### config.mk
export PLATFORM = asap7
export DESIGN_NAME = sync_fifo_flex
export DESIGN_NICKNAME = d
export VERILOG_FILES = /design/src/rtl/sync_fifo_pkg.sv /design/src/rtl/sync_fifo_ram.sv /design/src/rtl/sync_fifo_flex.sv
export SDC_FILE = /design/constraint.sdc
export NUM_CORES = 1
export LEC_CHECK = 0
export ABC_AREA = 1
export BUFFER_PORTS_ARGS = -buffer_cell BUFx2_ASAP7_75t_R
export CAP_MARGIN = 5
export CORE_UTILIZATION = 45
export CORNER = BC
export CTS_BUF_LIST = BUFx16f_ASAP7_75t_R
export CTS_CLUSTER_SIZE = 30
export DETAILED_ROUTE_END_ITERATION = 8
export HOLD_SLACK_MARGIN = 12.0
export PLACE_DENSITY_LB_ADDON = 0.05
export SLEW_MARGIN = 30
export SYNTH_ARGS = -nofsm -noshare
export SYNTH_HDL_FRONTEND = slang
export SYNTH_SLANG_ARGS = --single-unit
export TNS_END_PERCENT = 100
### constraint.sdc
# times in ps, capacitances in fF
create_clock -name clk -period 270 [get_ports clk]
set_input_delay 40.5 -clock clk [delete_from_list [all_inputs] [get_ports clk]]
set_output_delay 40.5 -clock clk [all_outputs]
set_load 5 [all_outputs]
### src/rtl/sync_fifo_pkg.sv
// Shared types, defaults and helpers for the flexible synchronous FIFO.
// Build option SYNC_FIFO_FWFT_EN selects first-word-fall-through reads.
package sync_fifo_pkg;

   localparam int DEF_DATA_WIDTH = 8;
   localparam int DEF_ADDR_WIDTH = 4;

   typedef logic [DEF_ADDR_WIDTH:0] count_t;

   function automatic int clog2(input int value);
      int r;
      r = 0;
      while ((1 << r) < value) r++;
      return r;
   endfunction

endpackage

### src/rtl/sync_fifo_ram.sv
// Storage array for the FIFO: one synchronous write port and
// one asynchronous read port, no reset on the contents.
module sync_fifo_ram
   import sync_fifo_pkg::*;
#(
   parameter int DATA_WIDTH = DEF_DATA_WIDTH,
   parameter int ADDR_WIDTH = DEF_ADDR_WIDTH
) (
   input  logic                  clk,
   input  logic                  i_we,
   input  logic [ADDR_WIDTH-1:0] i_waddr,
   input  logic [DATA_WIDTH-1:0] i_wdata,
   input  logic [ADDR_WIDTH-1:0] i_raddr,
   output logic [DATA_WIDTH-1:0] o_rdata
);

   localparam int LP_DEPTH = 1 << ADDR_WIDTH;

   logic [DATA_WIDTH-1:0] r_mem [LP_DEPTH];

   always_ff @(posedge clk) begin
      if (i_we) r_mem[i_waddr] <= i_wdata;
   end

   assign o_rdata = r_mem[i_raddr];

endmodule

### src/rtl/sync_fifo_flex.sv
// Single-clock FIFO with count, threshold flags, flush and sticky errors.
// Define SYNC_FIFO_FWFT_EN for first-word-fall-through read mode.
module sync_fifo_flex
   import sync_fifo_pkg::*;
#(
   parameter int DATA_WIDTH = DEF_DATA_WIDTH,
   parameter int ADDR_WIDTH = DEF_ADDR_WIDTH,
   parameter int AF_THRESH  = 14,
   parameter int AE_THRESH  = 2
) (
   input  logic                  clk,
   input  logic                  rst_n,
   input  logic                  flush,
   input  logic                  wr_en,
   input  logic [DATA_WIDTH-1:0] wr_data,
   input  logic                  rd_en,
   output logic [DATA_WIDTH-1:0] rd_data,
   output logic                  rd_valid,
   output logic [ADDR_WIDTH:0]   count,
   output logic                  full,
   output logic                  empty,
   output logic                  almost_full,
   output logic                  almost_empty,
   output logic                  overflow,
   output logic                  underflow,
   input  logic                  err_clr
);

   localparam logic [ADDR_WIDTH:0] LP_DEPTH =
      (ADDR_WIDTH+1)'(1 << ADDR_WIDTH);
   localparam logic [ADDR_WIDTH:0] LP_AF = (ADDR_WIDTH+1)'(AF_THRESH);
   localparam logic [ADDR_WIDTH:0] LP_AE = (ADDR_WIDTH+1)'(AE_THRESH);
   localparam logic [ADDR_WIDTH:0] LP_ONE = (ADDR_WIDTH+1)'(1);
   localparam logic [ADDR_WIDTH-1:0] LP_PINC = ADDR_WIDTH'(1);

   logic [ADDR_WIDTH-1:0] r_wr_ptr;
   logic [ADDR_WIDTH-1:0] r_rd_ptr;
   logic [ADDR_WIDTH:0]   r_count;
   logic                  r_ovf;
   logic                  r_udf;

   logic                  w_full;
   logic                  w_empty;
   logic                  w_wr_acc;
   logic                  w_rd_acc;
   logic                  w_wr_rej;
   logic                  w_rd_rej;
   logic [DATA_WIDTH-1:0] w_ram_rdata;

   // Flags come straight off the registered count, so no lag.
   assign w_full  = (r_count == LP_DEPTH);
   assign w_empty = (r_count == '0);

   // Flush drops both requests without raising errors.
   assign w_wr_acc = wr_en & ~w_full  & ~flush;
   assign w_rd_acc = rd_en & ~w_empty & ~flush;
   assign w_wr_rej = wr_en &  w_full  & ~flush;
   assign w_rd_rej = rd_en &  w_empty & ~flush;

   sync_fifo_ram #(
      .DATA_WIDTH (DATA_WIDTH),
      .ADDR_WIDTH (ADDR_WIDTH)
   ) u_ram (
      .clk     (clk),
      .i_we    (w_wr_acc),
      .i_waddr (r_wr_ptr),
      .i_wdata (wr_data),
      .i_raddr (r_rd_ptr),
      .o_rdata (w_ram_rdata)
   );

   always_ff @(posedge clk or negedge rst_n) begin
      if (!rst_n) begin
         r_wr_ptr <= '0;
         r_rd_ptr <= '0;
         r_count  <= '0;
      end else if (flush) begin
         r_wr_ptr <= '0;
         r_rd_ptr <= '0;
         r_count  <= '0;
      end else begin
         if (w_wr_acc) r_wr_ptr <= r_wr_ptr + LP_PINC;
         if (w_rd_acc) r_rd_ptr <= r_rd_ptr + LP_PINC;
         case ({w_wr_acc, w_rd_acc})
            2'b10:   r_count <= r_count + LP_ONE;
            2'b01:   r_count <= r_count - LP_ONE;
            default: r_count <= r_count;
         endcase
      end
   end

   // A fresh error outranks a coincident clear.
   always_ff @(posedge clk or negedge rst_n) begin
      if (!rst_n) begin
         r_ovf <= 1'b0;
         r_udf <= 1'b0;
      end else begin
         if (w_wr_rej)     r_ovf <= 1'b1;
         else if (err_clr) r_ovf <= 1'b0;
         if (w_rd_rej)     r_udf <= 1'b1;
         else if (err_clr) r_udf <= 1'b0;
      end
   end

`ifdef SYNC_FIFO_FWFT_EN
   assign rd_data  = w_empty ? '0 : w_ram_rdata;
   assign rd_valid = ~w_empty;
`else
   logic [DATA_WIDTH-1:0] r_rd_data;
   logic                  r_rd_valid;

   always_ff @(posedge clk or negedge rst_n) begin
      if (!rst_n) begin
         r_rd_data  <= '0;
         r_rd_valid <= 1'b0;
      end else begin
         r_rd_valid <= w_rd_acc;
         if (w_rd_acc) r_rd_data <= w_ram_rdata;
      end
   end

   assign rd_data  = r_rd_data;
   assign rd_valid = r_rd_valid;
`endif

   assign count        = r_count;
   assign full         = w_full;
   assign empty        = w_empty;
   assign almost_full  = (r_count >= LP_AF);
   assign almost_empty = (r_count <= LP_AE);
   assign overflow     = r_ovf;
   assign underflow    = r_udf;

endmodule

=== After elaboration in Yosys (flattened, before gate mapping) ===
Memory sizes are Yosys's and may differ from the RTL's. A register that Yosys moved wholly into a read port is not among the register bits.
Cells that the tools add are included.

* Register bits: 16
* RAM bits: 128
* Input port bits: 14
* Output and inout bits: 20
* Logic and storage cells: 45
* Memories kept: 1

* $add $sub $neg: 4
* Magnitude comparators: 2
* Eq/ne operators: 3
* Mux-type cells: 11
* Bitwise operators: 11
* Reductions and logical operators: 7

{| class="wikitable"
|+ Memories
! name !! words !! width !! read ports !! clocked after memory_dff !! write ports !! RTL line !! text
|-
| u_ram.r_mem || 16 || 8 || 1 || 1 || 1 || sync_fifo_ram.sv:19 || <nowiki>logic [DATA_WIDTH-1:0] r_mem [LP_DEPTH];</nowiki>
|}

{| class="wikitable"
|+ Operator list
! operator !! number
|-
| 4-bit two-way mux || 4
|-
| 5-bit one-hot mux with 2 select lines || 1
|-
| 4-bit by 1-bit adder with 4-bit output, second input constant || 2
|-
| 1-bit bitwise AND || 8
|-
| 2-bit nonzero test || 4
|-
| 5-bit by 1-bit adder with 5-bit output, second input constant || 1
|-
| 5-bit == test, second input constant || 1
|-
| 5-bit by 4-bit >= comparator with 1-bit output, second input constant || 1
|-
| 5-bit by 2-bit <= comparator with 1-bit output, second input constant || 1
|-
| 5-bit zero test || 1
|-
| 1-bit two-way mux || 5
|-
| 5-bit two-way mux || 1
|-
| 5-bit by 1-bit subtractor with 5-bit output, second input constant || 1
|-
| 1-bit inverter || 3
|-
| 3-bit nonzero test || 1
|-
| 2-bit by 1-bit == test with 1-bit output, second input constant || 1
|-
| 2-bit == test, second input constant || 1
|-
| 1-bit zero test || 1
|}

=== Logic depth before layout (Yosys ltp) ===
Gate-level depths: netlist of run 1.

* Depth after elaboration: 7
* Depth in mapped cells: 12
* Mapped depth without buffers: 12

=== Cells and area by module ===
From an unflattened synthesis of run 1, not the netlist that was laid out.

* Cells, all modules: 850
* Area total of the unflattened synthesis: 114.818 sq um

{| class="wikitable"
|+ Modules (own cells, without submodules)
! module !! instances !! cells an instance !! area an instance (sq um) !! sequential area each (sq um)
|-
| sync_fifo_ram || 1 || 704 || 94.580 || 37.325
|-
| sync_fifo_flex || 1 || 146 || 20.237 || 9.098
|}

=== Worst setup path before layout of run 1 ===
OpenSTA, ideal clock, no wires.

* Kind: flip-flop to flip-flop
* From: register r_count[3], in the netlist count[3]
* To: register r_count[3], in the netlist count[3]
* Library setup time: 14.9 ps
* Arrival time: 245.7 ps
* Data required time: 255.1 ps
* Setup slack: 9.5 ps
* Stages on the path, launching flop included: 10
* Buffers on the path: 0
* Clock period less this slack: 260.5 ps
* Cells stage by stage: DFFASRHQNx1 NAND2x2 NOR2x1 AOI21x1 NAND2x1 FAx1 FAx1 XOR2x2 OA21x2 AO22x1

* Cells in the longest elaborated chain, start to end: 7
* Elaborated cells between the ends (all ways): 15
* Those cells by class: add/sub (2); eq/ne (3); mux (2); bitwise (6); reduce/logical (2)

{| class="wikitable"
|+ Ends and longest elaborated chain
! element !! RTL line !! text
|-
| start, declared || sync_fifo_flex.sv:38 || <nowiki>logic [ADDR_WIDTH:0] r_count;</nowiki>
|-
| start signal, assigned || sync_fifo_flex.sv:85 || <nowiki>2'b10: r_count <= r_count + LP_ONE;</nowiki>
|-
| start signal, assigned || sync_fifo_flex.sv:86 || <nowiki>2'b01: r_count <= r_count - LP_ONE;</nowiki>
|-
| start signal, assigned || sync_fifo_flex.sv:87 || <nowiki>default: r_count <= r_count;</nowiki>
|-
| 5-bit == test or 5-bit zero test (tied branches) || sync_fifo_flex.sv:51, sync_fifo_flex.sv:52 ||
|-
| 1-bit inverter (on tied branches) || sync_fifo_flex.sv:55, sync_fifo_flex.sv:56 ||
|-
| 1-bit bitwise AND (on tied branches) (2 in series) || sync_fifo_flex.sv:55, sync_fifo_flex.sv:56 ||
|-
| 2-bit by 1-bit == test with 1-bit output or 2-bit == test (tied branches) || sync_fifo_flex.sv:84 || <nowiki>case ({w_wr_acc, w_rd_acc})</nowiki>
|-
| 5-bit one-hot mux with 2 select lines || sync_fifo_flex.sv:84 ||
|-
| 5-bit two-way mux || sync_fifo_flex.sv:77 || <nowiki>end else if (flush) begin</nowiki>
|}

Parallel ways exist; a longest one is shown, timed or not.
A chain may end at the register's enable or synchronous reset.

=== Worst setup path in the final report of run 1 ===
* From: register r_count[2], in the netlist count[2]
* To: register r_count[3], in the netlist count[3]

Same word-level chain as after synthesis.

==> flow_summary_export.csv, run 1 <==
group,metric,value,unit
run_status,outcome,"finished, final reports clean",
clocking,clk_latency,48,ps
place,finalWeightedCongestion,0.5430,
setup_path,path_delay_family,"adder cells",
grt,m2_usage,0.2131,
clocking,htreeDepth,4,
grt,grt_pass1_vias,6627,
power,pwr-share-seq,0.366,
clocking,ctsResizeCount,0,
layout,multi_input_area,55.11,µm²
timing,setup_viol,0,
power,power.total,3308,µW
clocking,cts_num_sinks,152,
route,drtIter0Drc,59,
grt,top_usage_layer,"M2",
layout,regArea,46.42,µm²
yosys,synth_seq_cells,152,
setup_path,path_class,"flip-flop to flip-flop",
setup_path,crit_slowest_cell,"DFFASRHQNx1",
power,switchingPower,1142,µW
yosys,seq_area_frac_synth,0.4256,
yosys,syn-cell-area,109.1,µm²
power,power_frac_clock,0.310,
place,port_buffers,33,
power,irDropWorstVdd,9062,µV
setup_path,r2r-end,"count[3]$_DFFE_PN0P_",
grt,grt_max_degree,51,
setup_path,r2r-start,"count[2]$_DFFE_PN0P_",
route,viasPerCell,7.287,
route,dr.pass1.iters,3,
timing,max_freq,3.986,GHz
die,rows,57,
setup_path,r2r_slack,19,ps
clocking,cts_tree,"done",
clocking,path_clk_slew,11,ps
die,die-width,17.57,µm
layout,fillers,1209,
die,pin_count,34,
die,start_util,0.4573,
timing,rsz0062_at_grt,"false",
setup_path,cpMostUsedCell,"FAx1",
timing,fin_ws,19.10,ps
timing,worstMarginPinSlew,119.8,ps
setup_path,cp_data_arrival_time,284,ps
die,core_area,238.5,µm²
setup_path,start_kind,"flip-flop",
route,vias,7054,
timing,max-slew-margin-rel,0.6258,
route,drcViolationCount,0,
setup_path,critPathRequiredTime,303,ps
min_path,hold_class,"primary input to async pin",
die,die_h,17.57,µm
layout,final_layout_size_suffix_gt1_frac,0.3162,
setup_path,reg2regPathDepth,9,
timing,fin_setup_tns,0,ps
clocking,clock_path_buffers,2,
timing,hold_slack,18.05,ps
clocking,cts_root_buf,"BUFx16f",
clocking,numCtsBuffers,17,
power,power.density,27750,nW/µm²
power,power.internal,2166,µW
grt,grt_pass1_wl,3491,µm
yosys,synth_cell_types,32,
job,cap_violations,0,
power,power.leakage,0.07780,µW
timing,hold_violations,0,
layout,fin_nets,857,
grt,grt_util_m3,0.1913,
yosys,postSynthCellCount,799,
setup_path,cp_cell_sequence,"NAND2x2, NOR2x1, AOI21x1, NAND2x1, FAx1, FAx1, XOR2x2, OA21x2, AO22x1",
route,ant_nets,0,
die,die_area,308.6,µm²
route,routedWlPerCell,2.311,µm
timing,fin_skew,5.056,ps
setup_path,worstPathMaxFanout,5,
layout,antenna_cells,0,
yosys,ys_warn_count,1,
layout,area_delta_synth_final,9.290,%
grt,grt_overflow,0,
setup_path,timing.critical_path.buf_inv,0,
grt,grt_usage,0.09122,
yosys,synth.avg_cell_area,0.1365,µm²
timing,period_share,0.9293,
power,combPwrFrac,0.324,
timing,fin_crit,250.9,ps
place,hpwl,1480,µm
power,netSwitchingFraction,0.3451,
place,pre_cts_ws,3.022,ps
route,drt_wl_total,2237,µm
timing,slew_viol_final,0,
setup_path,critPathCaptureType,"flip-flop",
setup_path,cp_slowest_stage_delay,48,ps
grt,grt_util_m4,0.01963,
-- worst register-to-register path: cells and delay by family (launching register included) --
| kind | cells | stage delay, ps |
|---|---|---|
| adders and majority gates | 2 | 58 |
| and+or+nand+nor | 3 | 54 |
| DFF | 1 | 48 |
| AOI/OAI and AO/OA | 3 | 45 |
| xor gates and xnor gates | 1 | 32 |
-- repair_timing --
action	4_1_cts	5_1_grt
endpoints found under the hold margin	25	0
endpoints found under the setup margin	0	0
setup buffers	0	0
hold buffers	2	0
-- cell type report --
cell class	count	share of cell area
Multi-Input combinational cell	541	0.4623
Sequential cell	152	0.3894
Clock buffer	17	0.04574
Timing Repair Buffer	51	0.03461
Tap cell	114	0.02789
Inverter	54	0.02018
Clock inverter	15	0.01101
Tie cell	24	0.008806
-- sequential cells by signal, summed over array words and instances, names as in the netlist --
register,flops
overflow,1
r_wr_ptr,4
rd_valid,1
rd_data,8
count,5
u_ram.r_mem,128
r_rd_ptr,4
underflow,1
-- synthesized netlist by cell type, drive strengths merged --
| library cell | number | area share |
|---|---|---|
| INV | 54 | 0.022 |
| XOR2 | 1 | 0.0015 |
| AND2 | 5 | 0.0040 |
| DFFHQN | 128 | 0.34 |
| BUF | 51 | 0.047 |
| OA21 | 153 | 0.14 |
| OAI22 | 2 | 0.0027 |
| FA | 2 | 0.0037 |
| NAND2 | 147 | 0.13 |
| NOR2 | 62 | 0.050 |
| AO32 | 3 | 0.0032 |
| OAI21 | 26 | 0.028 |
| NAND3 | 8 | 0.012 |
| OR2 | 2 | 0.0016 |
| TIEHI | 1 | 0.00040 |
| AOI21 | 40 | 0.043 |
| OR3 | 3 | 0.0024 |
| DFFASRHQN | 24 | 0.083 |
| AO22 | 1 | 0.0012 |
| AOI22 | 5 | 0.0067 |
| AND3 | 8 | 0.011 |
| OA211 | 1 | 0.0011 |
| AOI221 | 5 | 0.0094 |
| AO21 | 66 | 0.053 |
| OR4 | 1 | 0.00094 |
-- power by group through the flow --
stage               clock network, µW  registers (µW)  logic [µW]
floorplan                           0            1230         927
CTS                              1030            1210        1080
finish                           1030            1210        1070
global route                     1060            1220        1120
detailed placement                  0            1230        1070
global placement                    0            1230        1070
-- layer usage --
| layer | share of wire | wire [µm] | up-vias |
|---|---|---|---|
| M6 | 0 | 0 | 0 |
| M4 | 0.059 | 131 | 37 |
| M5 | 0.016 | 36 | 0 |
| M7 | 0 | 0 | - |
| M2 | 0.42 | 935 | 4037 |
| M1 | - | - | 2706 |
| M3 | 0.51 | 1132 | 274 |
-- logic make-up after synthesis --
kind of cell | share of synthesized area
buf+inv | 0.06871
other cells | 0.0004010
compound gates | 0.2909
xor+xnor | 0.001470
simple gates | 0.2092
fa+ha+maj | 0.003743
flops | 0.4256
-- worst max path at each step --
stage	from	cells after the start	endpoint
finish	count[2]$_DFFE_PN0P_	9	count[3]$_DFFE_PN0P_
global route	count[2]$_DFFE_PN0P_	9	count[3]$_DFFE_PN0P_
CTS	count[2]$_DFFE_PN0P_	9	count[3]$_DFFE_PN0P_
detailed placement	flush	11	count[3]$_DFFE_PN0P_
global placement	flush	11	count[3]$_DFFE_PN0P_
floorplan	count[3]$_DFFE_PN0P_	9	count[3]$_DFFE_PN0P_
-- layout by cell type, fill, tap and decap left out, drive strengths merged, types with 3 or more instances in the layout --
cell type  netlist  final
AND2             5      5
AND3             8      8
AO21            66     66
AO32             3      3
AOI21           40     40
AOI22            5      5
AOI221           5      5
BUF             51     68
DFFASRHQN       24     24
DFFHQN         128    128
INV             54     69
NAND2          147    147
NAND3            8      8
NOR2            62     62
OA21           153    153
OAI21           26     26
OR3              3      3
TIEHI            1     24
-- per-stage QoR --
step | area, µm² | utilization | std cells
CTS | 119.2 | 0.4998 | 968
detailed placement | 112.3 | 0.4708 | 934
floorplan | 110.1 | - | 822
global route | 119.2 | 0.4998 | 968
finish | 119.2 | 0.4998 | 968
global placement | 112.3 | 0.4708 | 934
(Power assumes the default switching activity.)
==> run 2, diff against run 1 <==
==> constraint.sdc (replaced) <==
# times in ps, capacitances in fF
create_clock -name clk -period 283 [get_ports clk]
set_input_delay 42.45 -clock clk [delete_from_list [all_inputs] [get_ports clk]]
set_output_delay 42.45 -clock clk [all_outputs]
set_load 5 [all_outputs]
==> flow_summary_export.csv, run 2 (synthesized netlist as in run 1, its figures left out) <==
group,metric,value,unit
setup_path,worstPathMaxFanout,5,
place,finalWeightedCongestion,0.5335,
layout,final_layout_size_suffix_gt1_frac,0.3118,
clocking,path_clk_slew,11,ps
layout,top_register,"u_ram.r_mem",
route,dr.pass1.iters,4,
clocking,clk_latency,53,ps
grt,grt_usage,0.09002,
die,die-width,17.57,µm
route,wl_m4,104,µm
timing,fin_crit,257.1,ps
setup_path,start_kind,"flip-flop",
die,start_util,0.4573,
die,die_area,308.6,µm²
clocking,cts_num_sinks,152,
setup_path,critPathCaptureType,"flip-flop",
die,pin_count,34,
timing,fin_skew,11.89,ps
clocking,cts_root_buf,"BUFx16f",
timing,hold_violations,0,
min_path,hold_class,"primary input to async pin",
clocking,clock_path_buffers,2,
timing,max-slew-margin-rel,0.5766,
layout,area_delta_synth_final,9.397,%
layout,final_util,0.5003,
timing,slew_viol_final,0,
timing,fin_setup_tns,0,ps
route,viasPerCell,7.288,
die,core_area,238.5,µm²
layout,fin_nets,853,
route,drtIter0Drc,131,
setup_path,critPathRequiredTime,314,ps
power,power.density,26900,nW/µm²
route,drcViolationCount,0,
clocking,htreeDepth,4,
layout,mostFrequentLayoutCells,"OA21x2 (153), NAND2x1 (129), DFFHQNx1 (128), AO21x1 (66), NOR2x1 (61)",
place,hpwl,1460,µm
route,ant_nets,0,
power,power.leakage,0.07804,µW
timing,max_freq,3.890,GHz
grt,grt_max_degree,51,
layout,largest_register_ffs,128,
setup_path,r2r_slack,26,ps
clocking,numCtsBuffers,17,
route,drt-m2-wl,948,µm
setup_path,reg2regPathDepth,8,
grt,grt_pass1_wl,3458,µm
route,drt_wl_total,2215,µm
place,port_buffers,33,
die,rows,57,
job,cap_violations,0,
timing,setup_viol,0,
timing,worstMarginPinSlew,135.5,ps
timing,period_share,0.9085,
setup_path,r2r-end,"count[3]$_DFFE_PN0P_",
run_status,outcome,"finished, final reports clean",
die,die_h,17.57,µm
timing,rsz0062_at_grt,"false",
layout,final_common_cell,"OA21x2",
route,wl_m3,1120,µm
power,irDropWorstVdd,10180,µV
setup_path,r2r-start,"count[0]$_DFFE_PN0P_",
setup_path,cp_data_arrival_time,289,ps
route,routedWlPerCell,2.298,µm
route,vias,7026,
grt,grt_overflow,0,
layout,antenna_cells,0,
setup_path,path_class,"flip-flop to flip-flop",
clocking,cts_tree,"done",
clocking,cts_setup_buffers,0,
grt,grt_pass1_vias,6577,
-- run 2: cell count changes in the layout (fill, tap and decap cells not counted) --
cell,before,now
BUFx16f,17,19
INVx6,3,2
INVx2,5,3
INVx5,4,5
INVx4,2,0
BUFx3,13,10
INVx3,3,4
INVx1,52,53
BUFx2,35,34
-- run 2: layout make-up --
cell class / instances / area [µm²]
multi-input cells: 541 / 55.11
fillers: 1190 / 119.2
well taps: 114 / 3.324
inverters: 54 / 2.406
flip-flops and latches: 152 / 46.42
repair buffers: 47 / 3.791
clock buffers: 19 / 6.094
tie cells: 24 / 1.050
clock inverters: 13 / 1.123
-- run 2: stage by stage --
stage / hold slack (ps) / setup WS (ps) / power, µW / cells / area (µm²)
3_5_place_dp: 40.38 / 13.85 / 2197 / 931 / 112.0
6_report: 13.63 / 25.91 / 3210 / 964 / 119.3
4_1_cts: 12.45 / 25.84 / 3222 / 964 / 119.3
3_3_place_gp: 39.74 / 19.34 / 2188 / 931 / 112.0
2_1_floorplan: 25.55 / 22.45 / 2055 / 822 / 110.1
5_1_grt: 13.40 / 17.92 / 3301 / 964 / 119.3
-- run 2: power breakdown --
part           switching [µW]  internal, µW
Clock                     397           641
Sequential                117          1040
Combinational             568           448
Total                    1080          2130
-- run 2: how the worst max path moves through the flow --
stage	startpoint	to	slack, ps	cells after the start
after floorplan	count[3]$_DFFE_PN0P_	count[3]$_DFFE_PN0P_	22	9
after global placement	flush	count[3]$_DFFE_PN0P_	19	11
after detailed placement	flush	count[3]$_DFFE_PN0P_	14	11
after CTS	count[0]$_DFFE_PN0P_	count[3]$_DFFE_PN0P_	26	8
after global routing	count[0]$_DFFE_PN0P_	count[3]$_DFFE_PN0P_	18	8
final	count[0]$_DFFE_PN0P_	count[3]$_DFFE_PN0P_	26	8
-- run 2: critical path: stages (launching register included) --
cell and delay [ps]:
DFFASRHQNx1 58, NAND3x1 25, OAI21x1 16, NAND2x1 19, FAx1 29, FAx1 28
XOR2x2 34, OA21x2 16, AO22x1 16
-- run 2: layer usage --
metal | GRT usage | part of all wire
M5 | 0.01978 | 0.018
M6 | 0 | 0
M3 | 0.1875 | 0.51
M4 | 0.01848 | 0.047
M2 | 0.2117 | 0.43
M7 | 0 | 0
-- run 2: timing repair --
item | 4_1_cts | 5_1_grt
resized for setup | 0 | 0
endpoints found under the hold margin | 16 | 0
hold buffers | 1 | 0
==> run 3, diff against run 2 <==
--- a/config.mk
+++ b/config.mk
@@ -11,10 +11,12 @@
 export CORE_UTILIZATION = 45
 export CORNER = BC
 export CTS_BUF_LIST = BUFx16f_ASAP7_75t_R
+export CTS_CLUSTER_DIAMETER = 5
 export CTS_CLUSTER_SIZE = 30
 export DETAILED_ROUTE_END_ITERATION = 8
 export HOLD_SLACK_MARGIN = 12.0
 export PLACE_DENSITY_LB_ADDON = 0.05
+export RECOVER_POWER = 100
 export SLEW_MARGIN = 30
 export SYNTH_ARGS = -nofsm -noshare
 export SYNTH_HDL_FRONTEND = slang
==> flow_summary_export.csv, run 3 (synthesized netlist as in run 1, its figures left out) <==
group,metric,value,unit
place,port_buffers,33,
layout,final_common_cell,"OA21x2",
die,die_h,17.57,µm
setup_path,critPathRequiredTime,314,ps
clocking,clock_path_buffers,2,
route,dr.pass1.iters,4,
route,ant_nets,0,
clocking,numCtsBuffers,17,
route,viasPerCell,7.245,
timing,period_share,0.9214,
grt,grt_pass1_wl,3458,µm
setup_path,r2r-start,"count[2]$_DFFE_PN0P_",
layout,fin_nets,853,
route,drcViolationCount,0,
clocking,cts_setup_buffers,0,
setup_path,path_class,"flip-flop to flip-flop",
place,dp.cells,931,
setup_path,start_kind,"flip-flop",
route,wl_m4,106,µm
grt,grt_usage,0.09002,
clocking,cts_num_sinks,152,
setup_path,cp-startpoint,"count[2]$_DFFE_PN0P_",
timing,fin_ws,22.24,ps
layout,top_register,"u_ram.r_mem",
timing,max_freq,3.835,GHz
timing,fin_crit,260.8,ps
die,die_area,308.6,µm²
layout,fillers,1197,
route,wl_m3,1123,µm
setup_path,r2r_slack,22,ps
die,start_util,0.4573,
route,vias,6984,
grt,grt_overflow,0,
die,rows,57,
job,cap_violations,0,
power,power.leakage,0.07699,µW
clocking,cts_tree,"done",
timing,slew_viol_final,0,
timing,hold_violations,0,
timing,fin_skew,12.45,ps
setup_path,worstPathMaxFanout,5,
clocking,clk_latency,54,ps
route,drtIter0Drc,115,
timing,fin_setup_tns,0,ps
die,core_area,238.5,µm²
grt,grt_pass1_vias,6577,
setup_path,r2r-end,"count[3]$_DFFE_PN0P_",
timing,max-slew-margin-rel,0.5662,
clocking,path_clk_slew,10,ps
layout,instances_no_fill,964,
timing,setup_viol,0,
clocking,htreeDepth,4,
die,die-width,17.57,µm
power,power.density,26980,nW/µm²
place,pre_cts_ws,13.85,ps
setup_path,critPathCaptureType,"flip-flop",
min_path,hold_class,"primary input to async pin",
route,drt-m2-wl,946,µm
layout,largest_register_ffs,128,
route,drt_wl_total,2218,µm
layout,antenna_cells,0,
layout,mostFrequentLayoutCells,"OA21x2 (153), NAND2x1 (138), DFFHQNx1 (128), AO21x1 (66), NOR2x1 (61)",
place,hpwl,1460,µm
route,routedWlPerCell,2.301,µm
grt,grt_max_degree,51,
timing,worstMarginPinSlew,138.8,ps
layout,area_delta_synth_final,8.622,%
die,pin_count,34,
setup_path,reg2regPathDepth,9,
setup_path,cp_data_arrival_time,292,ps
timing,rsz0062_at_grt,"false",
place,finalWeightedCongestion,0.5335,
power,power.total,3196,µW
run_status,outcome,"finished, final reports clean",
power,irDropWorstVdd,10170,µV
layout,final_layout_size_suffix_gt1_frac,0.2976,
clocking,cts_root_buf,"BUFx16f",
## run 3: changes by cell type in the layout (fill, tap and decap cells not counted)
cell and change:
NAND2x1 +9, NAND2x2 -9, AND3x4 -2, AND3x1 +2, BUFx2 +5, INVx1 +1, BUFx3 -5, INVx2 -1
## run 3: worst max-delay path by stage
stage | slack, ps | depth (start not counted) | endpoint
after CTS | 26 | 8 | count[3]$_DFFE_PN0P_
final | 22 | 9 | count[3]$_DFFE_PN0P_
after global placement | 19 | 11 | count[3]$_DFFE_PN0P_
after floorplan | 22 | 9 | count[3]$_DFFE_PN0P_
after detailed placement | 14 | 11 | count[3]$_DFFE_PN0P_
after global routing | 14 | 6 | u_ram.r_mem[0][2]$_DFFE_PP_
## run 3: through the flow
step	util	instance area [µm²]	hold slack, ps
2_1_floorplan	-	110.1	25.55
3_3_place_gp	0.4697	112.0	39.74
3_5_place_dp	0.4697	112.0	40.38
4_1_cts	0.5003	119.3	12.45
5_1_grt	0.4967	118.5	13.40
6_report	0.4967	118.5	13.07
## run 3: report_power, final
part	switching [µW]	total, µW	leakage [µW]	internal [µW]
Combinational	561	1010	0.0503	444
Clock	397	1040	0.00703	641
Sequential	115	1150	0.0196	1040
## run 3: final cells by class
| class | count | area (µm²) | area share |
|---|---|---|---|
| multi-input combinational | 541 | 54.35 | 0.4588 |
| tap | 114 | 3.324 | 0.02806 |
| timing repair buffer | 47 | 3.718 | 0.03138 |
| sequential | 152 | 46.42 | 0.3918 |
| clock inverter | 13 | 1.123 | 0.009476 |
| clock buffer | 19 | 6.094 | 0.05144 |
| inverter | 54 | 2.391 | 0.02018 |
| tie | 24 | 1.050 | 0.008860 |
## run 3: what timing repair did
action,in CTS,in global routing
gates resized for setup,0,0
endpoints found under the hold margin,16,0
hold buffers,1,0
## run 3: routing by layer
layer	global-route usage	share of wire
M7	0	0
M5	0.01978	0.019
M6	0	0
M4	0.01848	0.048
M3	0.1875	0.51
M2	0.2117	0.43
## run 3: critical path, cell delays in order (launching register included)
cell and delay [ps]:
DFFASRHQNx1 43, NAND2x1 30, NOR2x1 20, AOI21x1 15, NAND2x1 13, FAx1 34
FAx1 26, XOR2x2 33, OA21x2 16, AO22x1 16
